<file path="config.mk">
export PLATFORM = asap7
export DESIGN_NAME = muldiv_sequencer
export DESIGN_NICKNAME = d
export VERILOG_FILES = /design/src/rtl/muldiv_sequencer.sv
export SDC_FILE = /design/constraint.sdc
export NUM_CORES = 1
export LEC_CHECK = 0
export BUFFER_PORTS_ARGS = -buffer_cell BUFx2_ASAP7_75t_R
export CAP_MARGIN = 15
export CORE_MARGIN = 1
export CORE_UTILIZATION = 56
export CORNER = TC
export CTS_CLUSTER_SIZE = 14
export DETAILED_ROUTE_END_ITERATION = 8
export PLACE_DENSITY = 0.74
export SYNTH_ARGS = -nofsm -noshare
export SYNTH_HDL_FRONTEND = slang
export SYNTH_SLANG_ARGS = --single-unit
</file>
<file path="constraint.sdc">
# times in ps, capacitances in fF
create_clock -name clock -period 930 [get_ports clock]
set_input_delay 93 -clock clock [delete_from_list [all_inputs] [get_ports clock]]
set_output_delay 93 -clock clock [all_outputs]
set_load 1 [all_outputs]
</file>
<file path="src/rtl/muldiv_sequencer.sv">
// Iterative signed multiply/divide engine: shift-add multiply and restoring divide over
// WIDTH cycles on magnitudes, with sign fix-up and the architectural Hi/Lo registers.
module muldiv_sequencer #(
  parameter int WIDTH = 32
) (
  input  logic             clock,
  input  logic             reset,
  input  logic             start,
  input  logic             op,
  input  logic [WIDTH-1:0] MultA,
  input  logic [WIDTH-1:0] MultB,
  output logic             busy,
  output logic             done,
  output logic             div_zero,
  output logic [WIDTH-1:0] Hi,
  output logic [WIDTH-1:0] Lo
);

  localparam int CNT_W = (WIDTH > 1) ? $clog2(WIDTH) : 1;

  typedef enum logic [1:0] {IDLE, RUN, FIX, DONE} state_t;

  state_t             state, stateNext;
  logic [CNT_W-1:0]   count;
  logic               opDiv, signA, signB, divZeroFlag;
  logic [WIDTH-1:0]   opA, opB;
  logic [2*WIDTH-1:0] acc;

  function automatic logic [WIDTH-1:0] absVal(input logic signed [WIDTH-1:0] x);
    return x[WIDTH-1] ? -x : x;
  endfunction

  function automatic logic [WIDTH-1:0] negW(input logic signed [WIDTH-1:0] x);
    return -x;
  endfunction

  function automatic logic [2*WIDTH-1:0] neg2W(input logic signed [2*WIDTH-1:0] x);
    return -x;
  endfunction

  logic accept, isDivZero;
  assign accept    = start && ((state == IDLE) || (state == DONE));
  assign isDivZero = op && (MultB == '0);

  always_ff @(posedge clock) begin
    if (reset) state <= IDLE;
    else       state <= stateNext;
  end

  always_comb begin
    stateNext = state;
    busy      = 1'b0;
    done      = 1'b0;
    div_zero  = 1'b0;
    case (state)
      IDLE, DONE: begin
        done     = (state == DONE);
        div_zero = (state == DONE) && divZeroFlag;
        if (start) stateNext = isDivZero ? DONE : RUN;
        else       stateNext = IDLE;
      end
      RUN: begin
        busy = 1'b1;
        if (count == '0) stateNext = FIX;
      end
      FIX: begin
        busy      = 1'b1;
        stateNext = DONE;
      end
      default: stateNext = IDLE;
    endcase
  end

  // Multiply step: conditional add into the upper half, then shift right with the carry.
  logic [WIDTH-1:0]   addend;
  logic [WIDTH:0]     mulSum;
  logic [2*WIDTH-1:0] mulNext;
  assign addend  = opB[0] ? opA : '0;
  assign mulSum  = {1'b0, acc[2*WIDTH-1:WIDTH]} + {1'b0, addend};
  assign mulNext = {mulSum, acc[WIDTH-1:1]};

  // Divide step: dividend bits enter from the top of opA; a negative trial means restore.
  logic [WIDTH:0]     remShift;
  logic [WIDTH+1:0]   trial;
  logic [2*WIDTH-1:0] divNext;
  assign remShift = {acc[2*WIDTH-1:WIDTH], opA[WIDTH-1]};
  assign trial    = {1'b0, remShift} - {2'b00, opB};
  assign divNext  = trial[WIDTH+1] ? {remShift[WIDTH-1:0], acc[WIDTH-2:0], 1'b0}
                                   : {trial[WIDTH-1:0], acc[WIDTH-2:0], 1'b1};

  logic [2*WIDTH-1:0] prodFinal;
  logic [WIDTH-1:0]   quotFinal, remFinal;
  assign prodFinal = (signA ^ signB) ? neg2W(acc) : acc;
  assign quotFinal = (signA ^ signB) ? negW(acc[WIDTH-1:0]) : acc[WIDTH-1:0];
  assign remFinal  = signA ? negW(acc[2*WIDTH-1:WIDTH]) : acc[2*WIDTH-1:WIDTH];

  always_ff @(posedge clock) begin
    if (reset) begin
      count       <= '0;
      acc         <= '0;
      opA         <= '0;
      opB         <= '0;
      opDiv       <= 1'b0;
      signA       <= 1'b0;
      signB       <= 1'b0;
      divZeroFlag <= 1'b0;
      Hi          <= '0;
      Lo          <= '0;
    end else begin
      divZeroFlag <= accept && isDivZero;
      if (accept && !isDivZero) begin
        signA <= MultA[WIDTH-1];
        signB <= MultB[WIDTH-1];
        opDiv <= op;
        opA   <= absVal(MultA);
        opB   <= absVal(MultB);
        acc   <= '0;
        count <= CNT_W'(WIDTH - 1);
      end else if (state == RUN) begin
        if (count != '0) count <= count - CNT_W'(1);
        if (opDiv) begin
          acc <= divNext;
          opA <= {opA[WIDTH-2:0], 1'b0};
        end else begin
          acc <= mulNext;
          opB <= {1'b0, opB[WIDTH-1:1]};
        end
      end else if (state == FIX) begin
        if (opDiv) begin
          Hi <= remFinal;
          Lo <= quotFinal;
        end else begin
          Hi <= prodFinal[2*WIDTH-1:WIDTH];
          Lo <= prodFinal[WIDTH-1:0];
        end
      end
    end
  end

endmodule

</file>
# Word level (Yosys, flattened, before mapping)
# Index checks and enable logic that the tools add are counted.
# classes
add_sub_neg	8
n_eq_ne	5
n_mux	26
bitwise	3
reduce_logical	21
# ops
cell	count
32-bit 2-to-1 mux	13
64-bit 2-to-1 mux	3
32-bit negator	4
64-bit negator	1
33-bit by 32-bit subtractor with 34-bit output	1
32-bit by 32-bit adder with 33-bit output	1
32-bit zero test	1
5-bit 2-to-1 mux	3
2-bit 2-to-1 mux	3
2-bit one-hot mux with 3 select lines	1
2-bit AND reduction	3
2-bit nonzero test	3
2-bit OR reduction	3
1-bit logical AND	5
5-bit zero test	1
5-bit nonzero test	1
5-bit by 1-bit subtractor with 5-bit output, second input constant	1
2-bit equality test, second input constant	2
1-bit 2-to-1 mux	3
3-bit AND reduction	1
2-bit by 1-bit equality test with 1-bit output, second input constant	1
2-bit zero test	1
2-bit by 1-bit != test with 1-bit output, second input constant	1
2-bit != test, second input constant	1
other kinds (4)	5
# word_totals
reg_bits	203
wordCells	74

# Logic depth before layout (Yosys ltp)
# Gate-level depths: netlist of the first run.
# logic_depth
ltp_word	6
ltp_mapped	16

# Worst setup path before layout of the first run
# Ideal clock, no wire load.
# synth_path
kind	flip-flop to flip-flop
startpoint	register opB[0]
endpoint	register acc[45]
setup_time_ps	21.2
t_arrival_ps	577.0
t_required_ps	908.8
path_slack_ps	331.9
path_stages_with_launch	17
n_path_buf	5
synth_period_minus_slack_ps	598.1
cell_sequence	DFFHQNx1 -> BUFx2 -> BUFx2 -> BUFx2 -> BUFx2 -> BUFx2 -> OR2x2 -> FAx1 -> AO21x1 -> AOI211x1 -> OA31x2 -> OA211x2 -> OA22x2 -> XNOR2x2 -> NAND2x1 -> OA211x2 -> AOI211x1
# synth_between
elab_chain_len	3
# synth_rtl
item	line	text
from (decl)	26	logic [WIDTH-1:0] opA, opB;
from (signal assigned)	116	opB <= absVal(MultB);
from (signal assigned)	126	opB <= {1'b0, opB[WIDTH-1:1]};
33-bit by 32-bit subtractor with 34-bit output or 32-bit 2-to-1 mux (tied branches)	87, 78	
64-bit 2-to-1 mux or 32-bit by 32-bit adder with 33-bit output (tied branches)	88, 79	
64-bit 2-to-1 mux (*)	121	if (opDiv) begin
to (signal assigned)	122	acc <= divNext;
to (signal assigned)	125	acc <= mulNext;
to (decl)	27	logic [2*WIDTH-1:0] acc;
# Mark *: on every way between the ends. The rest lies on a longest branch, timed or not.
# A chain may end at the register's enable or synchronous reset.

# Worst setup path in the final report of the first run
# layout_path
startpoint	register state[0]
endpoint	register acc[63]
# layout_between
elab_chain_len	5
# layout_rtl
item	line	text
from (decl)	23	state_t state, stateNext;
from (signal assigned)	47	else state <= stateNext;
2-bit equality test or 2-bit zero test (tied branches)	42	assign accept = start && ((state == IDLE) || (state == DONE));
1-bit logical OR	42	
1-bit logical AND	42	
1-bit logical AND	111	if (accept && !isDivZero) begin
2-bit OR reduction (no source line)	-	
# Several ways; a longest one is shown, not always the timed one.

==> flow_metrics.py, run 1 <==
metrics = {
    "status": {
        "status": "completed",
    },
    "route": {
        "via_per_inst": 8.72,
        "dr.first_iter.drc_count": 617,
        "ant_nets": 0,
        "drt_wl_total_microns": 6500,
        "post-route-drc-count": 0,
        "num_vias": 20925,
        "wl_per_cell_microns": 2.71,
        "dr.pass1.iters": 4,
    },
    "sta": {
        "fin_crit_ps": 671,
        "setup_violations": 0,
        "max_slew_margin": 0.249,
        "worst_pin_slew_ps": 240,
        "skew_ps": 9.53,
        "maxSlewViolCount": 0,
        "hold_violations": 0,
        "tns_ps": 0,
        "setup_ws_ps": 259,
        "fin_crit_sh": 0.721,
        "fmax_ghz": 1.49,
        "rsz0062_at_grt": "false",
    },
    "synthesis": {
        "synth_cell_type_count": 40,
        "ys_seq_elements": 203,
        "synth_flop_cell": "DFFHQNx1",
        "yosysWarnings": 1,
        "synth.avg_cell_area_sq_um": 0.120,
        "yosysSeqAreaShare": 0.219,
        "syn_area_sq_um": 271,
        "syn_nets": 2320,
        "async_flop_share": 0,
        "netlist_instances": 2250,
    },
    "worst_setup_path": {
        "cp-start-kind": "flip-flop",
        "cp_cell_sequence": "BUFx3, INVx1, NAND2x1, BUFx3, AND3x1, OAI21x1, BUFx6f, NAND2x1, BUFx3, OR3x1, AOI21x1, AO211x2",
        "cp_max_fo": 78,
        "cp_num_buf_inv": 5,
        "crit_slowest_cell": "BUFx3",
        "path_common_cell": "BUFx3",
        "worstPathRequired_ps": 1011,
        "crit_family": "buffers and inverters",
        "crit_arrival_ps": 751,
        "crit_path_end_kind": "flip-flop",
        "crit_type": "reg -> reg",
        "slowest_delay_ps": 93,
    },
    "cts": {
        "clkLatencyLatePin_ps": 92,
        "ctsResizeCount": 0,
        "cts_setup_buffers": 0,
        "cts_hold_buf": 0,
        "h-tree-depth": 1,
        "cts_buffers": 18,
        "cts.path.max_buffers": 3,
        "cts_root_buf": "BUFx8",
        "clock-sinks": 203,
        "clkTransAtPathRegs_ps": 15,
        "cts_tree": "built",
    },
    "global_routing": {
        "grt_pass1_wl_microns": 9880,
        "grt_pass1_vias": 18673,
        "m4_usage": 0.0345,
        "top_usage_layer": "M2",
        "grt_max_degree": 79,
        "grt_usage": 0.130,
        "use_m2": 0.290,
        "grt_use_m3": 0.279,
        "grt_overflow": 0,
    },
    "power": {
        "peakVddDrop_mv": 3.44,
        "leakage_nw": 258,
        "powerDensity_nw_per_um2": 5870,
    },
    "final_layout": {
        "multi_input_area_sq_um": 191,
        "fin_nets": 2303,
        "fillers": 2610,
        "area_delta_synth_final_pct": 3.14,
        "fin_area_sq_um": 279,
        "finalNonFillerCells": 2399,
        "num_antenna_cells": 0,
        "regArea_sq_um": 59.2,
        "utilization": 0.582,
        "drive_gt1_frac": 0.466,
    },
    "placed_design": {
        "pre_cts_ws_ps": 234,
        "dp_hpwl_microns": 4800,
        "placed_cells": 2375,
        "post_dp_cell_area_sq_um": 273,
        "numPortBuffers": 134,
        "gp_congestion": 0.615,
    },
    "floorplanning": {
        "initial_core_util": 0.565,
        "die_area_sq_um": 575,
        "die_h_microns": 24.0,
        "ios": 135,
        "chipWidth_microns": 24.0,
        "core_area_sq_um": 479,
        "rows": 81,
    },
    "hold_path": {
        "hp-class": "in -> reg",
    },
    "run": {
        "maxCapViolations": 0,
    },
}
[flip-flops by register name (all words and copies together), names as in the netlist, 2 cells and up]
signal	count
acc	64
Hi	32
Lo	32
opA	32
opB	32
count	5
state	2
[layer usage]
metal | routed length [microns] | vias up
M1 | - | 7914
M6 | 5 | 0
M4 | 666 | 188
M7 | 0 | -
M5 | 188 | 8
M3 | 3320 | 1327
M2 | 2310 | 11488
[layout make-up]
cell class	count	share of cell area
Timing Repair Buffer	151	0.0405
Tap cell	162	0.0169
Sequential cell	203	0.212
Multi-Input combinational cell	1705	0.684
Clock inverter	2	0.00178
Inverter	154	0.0243
Clock buffer	22	0.0202
[power breakdown]
part           switching [mW]  leakage (nW)  internal (mW)
Clock                   0.104          9.10          0.127
Combinational           0.457           204          0.525
Sequential             0.0807          45.4          0.344
[Yosys cell counts (67+ instances only)]
cell	instances	area share
OR3x1	103	0.033
NOR2x1	67	0.022
DFFHQNx1	203	0.22
AND3x1	94	0.030
OR2x2	82	0.026
NAND2x1	83	0.027
AO21x1	213	0.069
OA21x2	117	0.044
XNOR2x2	179	0.11
AND2x2	177	0.057
INVx1	153	0.025
OA211x2	170	0.073
BUFx2	187	0.050
[worst paths after layout]
kind | from | end | slack, ps | depth (start not counted)
setup / recovery | state[0] | acc[63] | 259 | 12
hold / removal | MultA[0] | opA[0] | 35 | 3
setup reg to reg | state[0] | acc[63] | 259 | 12
hold reg to reg | Hi[5] | Hi[5] | 64 | 2
[per-stage QoR]
stage          total power, mW  hold slack (ps)
2_1_floorplan             1.30             61.3
6_report                  1.64             34.8
3_5_place_dp              1.40             63.3
5_1_grt                   1.68             31.8
4_1_cts                   1.63             31.3
3_3_place_gp              1.39             64.5
[cell usage in the layout (no fill, tap or decap), types with 53 or more instances in the layout]
| cell | count |
|---|---|
| XNOR2x2 | 179 |
| BUFx2 | 138 |
| OR3x1 | 103 |
| AO21x1 | 213 |
| INVx1 | 151 |
| NOR2x1 | 67 |
| AND2x2 | 177 |
| OA21x2 | 117 |
| AND3x1 | 94 |
| OR2x2 | 82 |
| AOI211x1 | 53 |
| OA211x2 | 170 |
| NAND2x1 | 83 |
| DFFHQNx1 | 201 |
| XOR2x2 | 56 |
[worst register-to-register path, stage delays in order (launching register included)]
cell and delay [ps]:
DFFHQNx1 50, BUFx3 52, INVx1 86, NAND2x1 26, BUFx3 93, AND3x1 57, OAI21x1 18, BUFx6f 37
NAND2x1 96, BUFx3 71, OR3x1 36, AOI21x1 11, AO211x2 27
[cell families (layout without fill, tap and decap cells)]
logic type / Yosys count / after routing / synth area share
DFF: 203 / 203 / 0.219
adders and majority gates: 39 / 39 / 0.0194
xor gates and xnor gates: 235 / 235 / 0.139
and+or+nand+nor: 705 / 705 / 0.236
AOI/OAI and AO/OA: 726 / 726 / 0.311
buffers and inverters: 342 / 329 / 0.0756
(Power assumes the default switching activity.)
==> inputs of run 2 (changes only) <==
==> constraint.sdc (replaced) <==
# times in ps, capacitances in fF
create_clock -name clock -period 690 [get_ports clock]
set_input_delay 69 -clock clock [delete_from_list [all_inputs] [get_ports clock]]
set_output_delay 69 -clock clock [all_outputs]
set_load 1 [all_outputs]
==> run 2 against run 1 <==
Worst hold slack got worse by 22 ps; via count fell by 0.25%; final area is 0.62% higher; global-route usage about the same; core utilization is 0.36 points higher; power up 36%; flip-flop and latch count did not move; sequential power increased by 33%; clock power grew 38%; die area unchanged; cell count grew 0.83%; critical endpoint is now acc[58].
==> flow_metrics.py, run 2 (synthesis results as in run 1) <==
metrics = {
    "status": {
        "status": "completed",
    },
    "final_layout": {
        "drive_gt1_frac": 0.471,
        "num_antenna_cells": 0,
        "fillers": 2587,
        "fin_area_sq_um": 281,
        "largest_register": "acc",
        "area_delta_synth_final_pct": 3.78,
        "layout_common_cells": "AO21x1 (213), DFFHQNx1 (201), XNOR2x2 (179)",
        "largest_reg_flops": 64,
        "fin_nets": 2322,
        "layout_commonest_cell": "AO21x1",
    },
    "worst_setup_path": {
        "crit_family": "simple AND/OR/NAND/NOR gates",
        "r2r_slack_ps": 120,
        "crit_slowest_cell": "DFFHQNx1",
        "r2r-start": "acc[35]",
        "worstPathRequired_ps": 753,
        "cp.depth": 10,
        "r2r-end": "acc[58]",
        "cp_num_buf_inv": 0,
        "path_common_cell": "XNOR2x2",
        "crit_type": "reg -> reg",
        "reg2reg_depth": 10,
        "cp_cell_sequence": "XNOR2x2, AND4x1, OA31x2, OAI21x1, NAND2x1, AO221x1, NOR2x1, OR3x1, XNOR2x2, AOI221x1",
        "cp_max_fo": 18,
        "crit_end": "acc[58]",
        "crit_arrival_ps": 633,
        "slowest_delay_ps": 112,
        "crit_path_end_kind": "flip-flop",
        "startpoint": "acc[35]",
        "cp-start-kind": "flip-flop",
    },
    "floorplanning": {
        "ios": 135,
        "chipWidth_microns": 24.0,
        "initial_core_util": 0.565,
        "core_area_sq_um": 479,
        "rows": 81,
        "die_h_microns": 24.0,
        "die_area_sq_um": 575,
    },
    "power": {
        "leakage_nw": 262,
        "finalPower_mw": 2.22,
        "switching_share": 0.389,
        "power_frac_clock": 0.144,
        "power_frac_comb": 0.603,
        "internal_power_mw": 1.36,
        "peakVddDrop_mv": 5.06,
        "netSwitchingPower_mw": 0.864,
        "seqPwrFrac": 0.253,
        "powerDensity_nw_per_um2": 7910,
    },
    "global_routing": {
        "grt_pass1_vias": 18824,
        "grt_overflow": 0,
        "grt_pass1_wl_microns": 9900,
        "grt_max_degree": 68,
        "grt_usage": 0.130,
    },
    "placed_design": {
        "gp_congestion": 0.632,
        "dp_hpwl_microns": 4860,
        "post_dp_cell_area_sq_um": 275,
        "numPortBuffers": 134,
    },
    "cts": {
        "cts_buffers": 18,
        "clock-sinks": 203,
        "cts_root_buf": "BUFx8",
        "cts_tree": "built",
        "clkLatencyLatePin_ps": 90,
        "cts_hold_buf": 0,
        "cts_setup_buffers": 0,
        "clkTransAtPathRegs_ps": 14,
        "ctsResizeCount": 0,
        "cts.path.max_buffers": 3,
        "h-tree-depth": 1,
    },
    "route": {
        "wl_per_cell_microns": 2.68,
        "drt-m2-wl_microns": 2260,
        "num_vias": 20873,
        "drt_wl_total_microns": 6480,
        "dr.pass1.iters": 4,
        "dr.first_iter.drc_count": 664,
        "via_per_inst": 8.63,
        "ant_nets": 0,
        "post-route-drc-count": 0,
        "m4WireLength_microns": 733,
        "dr_wl_m3_microns": 3290,
    },
    "hold_path": {
        "hold_depth": 3,
        "hp-class": "in -> reg",
    },
    "sta": {
        "hold_violations": 0,
        "maxSlewViolCount": 0,
        "max_slew_margin": 0.212,
        "fmax_ghz": 1.75,
        "fin_crit_ps": 570,
        "skew_ps": 9.46,
        "rsz0062_at_grt": "false",
        "tns_ps": 0,
        "fin_crit_sh": 0.826,
        "worst_pin_slew_ps": 252,
        "setup_violations": 0,
    },
    "run": {
        "maxCapViolations": 0,
    },
}
[run 2: how the worst min path moves through the flow]
| stage | from | slack, ps | to |
|---|---|---|---|
| 2_1_floorplan | Hi[12] | 61 | Hi[12] |
| 3_3_place_gp | Hi[17] | 64 | Hi[17] |
| 3_5_place_dp | Hi[5] | 64 | Hi[5] |
| 4_1_cts | MultA[0] | 10 | opA[0] |
| 5_1_grt | MultA[0] | 11 | opA[0] |
| 6_report | MultA[0] | 13 | opA[0] |
[run 2: final cells by class]
cell class              count  area (sq um)  share of cell area
repair buffers            170          13.0              0.0464
inverters                 154          6.78              0.0241
well taps                 162          4.72              0.0168
multi-input cells        1705           191               0.680
clock inverters             1         0.117            0.000415
clock buffers              24          6.02              0.0214
flip-flops and latches    203          59.2               0.211
[run 2: worst register-to-register path, stage delays in order, from the launching register on]
cell and delay (ps):
DFFHQNx1 112, XNOR2x2 46, AND4x1 33, OA31x2 34, OAI21x1 17, NAND2x1 22
AO221x1 74, NOR2x1 101, OR3x1 60, XNOR2x2 29, AOI221x1 16
[run 2: routing by layer]
layer,vias to the layer above,part of all wire,global-route usage
M1,7953,-,-
M2,11364,0.35,0.284
M3,1347,0.51,0.280
M4,201,0.11,0.0413
M5,6,0.029,0.0268
M6,2,0.00093,0.00106
M7,-,0.00046,0
[run 2: power groups by stage]
| stage | clock network, mW | registers (mW) | logic [mW] |
|---|---|---|---|
| 2_1_floorplan | 0 | 0.516 | 1.23 |
| 3_3_place_gp | 0 | 0.570 | 1.31 |
| 3_5_place_dp | 0 | 0.571 | 1.32 |
| 4_1_cts | 0.320 | 0.561 | 1.33 |
| 5_1_grt | 0.330 | 0.567 | 1.39 |
| 6_report | 0.319 | 0.563 | 1.34 |
[run 2: per-stage QoR]
stage               hold WS [ps]  utilization  worst slack (ps)  std cells
finish                      13.0        0.586               120       2419
global route                11.3        0.586               115       2419
CTS                         9.55        0.586               138       2419
detailed placement          63.5        0.573               111       2394
global placement            63.9        0.573               120       2394
floorplan                   61.3            -              91.9       2250
==> inputs of run 3 (changes only) <==
==> constraint.sdc (replaced) <==
# times in ps, capacitances in fF
create_clock -name clock -period 550 [get_ports clock]
set_input_delay 55 -clock clock [delete_from_list [all_inputs] [get_ports clock]]
set_output_delay 55 -clock clock [all_outputs]
set_load 1 [all_outputs]
==> run 3 against run 2 <==
Clock skew is 0.53 ps higher; critical path depth is 1 higher; final area is 1.1% higher; critical path type unchanged; critical endpoint is now acc[59]; largest power group unchanged.
==> flow_metrics.py, run 3 (synthesis results as in run 1) <==
metrics = {
    "status": {
        "status": "completed",
    },
    "worst_setup_path": {
        "reg2reg_depth": 11,
        "cp_max_fo": 7,
        "r2r-end": "acc[59]",
        "r2r-start": "acc[32]",
        "r2r_slack_ps": 47,
        "cp-start-kind": "flip-flop",
        "worstPathRequired_ps": 628,
        "crit_arrival_ps": 580,
        "startpoint": "acc[32]",
        "crit_type": "reg -> reg",
        "crit_path_end_kind": "flip-flop",
        "crit_end": "acc[59]",
    },
    "cts": {
        "ctsResizeCount": 0,
        "clock-sinks": 203,
        "cts_tree": "built",
        "cts_hold_buf": 2,
        "cts.path.max_buffers": 3,
        "h-tree-depth": 1,
        "cts_root_buf": "BUFx8",
        "cts_buffers": 18,
        "clkLatencyLatePin_ps": 91,
        "clkTransAtPathRegs_ps": 15,
        "cts_setup_buffers": 0,
    },
    "route": {
        "via_per_inst": 8.64,
        "dr.first_iter.drc_count": 463,
        "m4WireLength_microns": 829,
        "wl_per_cell_microns": 2.73,
        "dr.pass1.iters": 4,
        "ant_nets": 0,
        "drt-m2-wl_microns": 2280,
        "drt_wl_total_microns": 6690,
        "post-route-drc-count": 0,
        "dr_wl_m3_microns": 3400,
        "num_vias": 21208,
    },
    "sta": {
        "max_slew_margin": 0.227,
        "skew_ps": 9.99,
        "maxSlewViolCount": 0,
        "worst_pin_slew_ps": 247,
        "fin_crit_ps": 503,
        "fmax_ghz": 1.99,
        "rsz0062_at_grt": "false",
        "setup_violations": 0,
        "tns_ps": 0,
        "hold_violations": 0,
        "fin_crit_sh": 0.914,
    },
    "final_layout": {
        "area_delta_synth_final_pct": 4.95,
        "fin_nets": 2358,
        "layout_commonest_cell": "AO21x1",
        "drive_gt1_frac": 0.479,
        "largest_register": "acc",
        "layout_common_cells": "AO21x1 (213), DFFHQNx1 (201), XNOR2x2 (179)",
        "num_antenna_cells": 0,
        "finalNonFillerCells": 2454,
        "largest_reg_flops": 64,
    },
    "power": {
        "peakVddDrop_mv": 6.31,
        "leakage_nw": 268,
        "internal_power_mw": 1.71,
        "powerDensity_nw_per_um2": 9880,
        "netSwitchingPower_mw": 1.10,
        "power_frac_comb": 0.616,
        "power_frac_clock": 0.139,
        "switching_share": 0.392,
        "finalPower_mw": 2.81,
        "seqPwrFrac": 0.246,
    },
    "floorplanning": {
        "initial_core_util": 0.565,
        "chipWidth_microns": 24.0,
        "die_h_microns": 24.0,
        "ios": 135,
        "die_area_sq_um": 575,
        "core_area_sq_um": 479,
        "rows": 81,
    },
    "global_routing": {
        "grt_usage": 0.134,
        "grt_overflow": 0,
        "grt_pass1_wl_microns": 10100,
        "grt_max_degree": 75,
        "grt_pass1_vias": 18840,
    },
    "run": {
        "maxCapViolations": 0,
    },
    "hold_path": {
        "hp-class": "in -> reg",
    },
    "placed_design": {
        "placed_cells": 2428,
        "dp_hpwl_microns": 5110,
        "gp_congestion": 0.641,
        "numPortBuffers": 134,
    },
}
run 3: changes by cell type in the layout (fill, tap and decap cells not counted), sizes merged:
cell / previous run / this run
CKINVDC: 0 / 1
BUF: 194 / 228
run 3: power by group through the flow:
stage	clock (mW)	combinational [mW]	sequential [mW]
CTS	0.391	1.71	0.688
detailed placement	0	1.70	0.701
finish	0.390	1.73	0.689
floorplan	0	1.55	0.647
global route	0.406	1.78	0.695
global placement	0	1.69	0.699
run 3: cell type report:
| cell class | count | area, sq um |
|---|---|---|
| sequential | 203 | 59.2 |
| clock inverter | 2 | 0.496 |
| clock buffer | 22 | 5.63 |
| inverter | 154 | 6.78 |
| multi-input combinational | 1705 | 191 |
| fill | 2591 | 195 |
| timing repair buffer | 206 | 16.2 |
| tap | 162 | 4.72 |
run 3: stage by stage:
step                setup slack [ps]  hold WS [ps]  instance area, sq um  utilization
detailed placement              9.67          63.5                   278        0.580
floorplan                      0.954          61.3                   271            -
finish                          47.2          6.62                   284        0.593
global route                    45.2          6.15                   284        0.593
global placement                14.9          63.8                   278        0.580
CTS                             60.7          2.78                   284        0.593
run 3: worst min-delay path by stage:
stage	cells after the start	startpoint	to	slack [ps]
6_report	3	MultB[18]	opB[18]	7
5_1_grt	3	MultA[23]	opA[23]	6
4_1_cts	3	MultB[18]	opB[18]	3
3_5_place_dp	2	Hi[4]	Hi[4]	64
3_3_place_gp	2	Hi[4]	Hi[4]	64
2_1_floorplan	2	Hi[12]	Hi[12]	61
run 3: layer usage:
| layer | vias up | part of all wire | GRT usage |
|---|---|---|---|
| M7 | - | 0 | 0 |
| M6 | 0 | 0.0010 | 0 |
| M5 | 10 | 0.026 | 0.0229 |
| M4 | 187 | 0.12 | 0.0461 |
| M3 | 1403 | 0.51 | 0.287 |
| M2 | 11584 | 0.34 | 0.294 |
| M1 | 8024 | - | - |
run 3: critical path, cell delays in order, from the launching register on:
cell	delay (ps)
DFFHQNx1	82
OR3x1	55
FAx1	67
OA211x2	53
AOI211x1	24
OA31x2	36
OAI21x1	13
AO21x1	32
AO21x1	32
XOR2x2	30
OR3x1	28
OA211x2	36
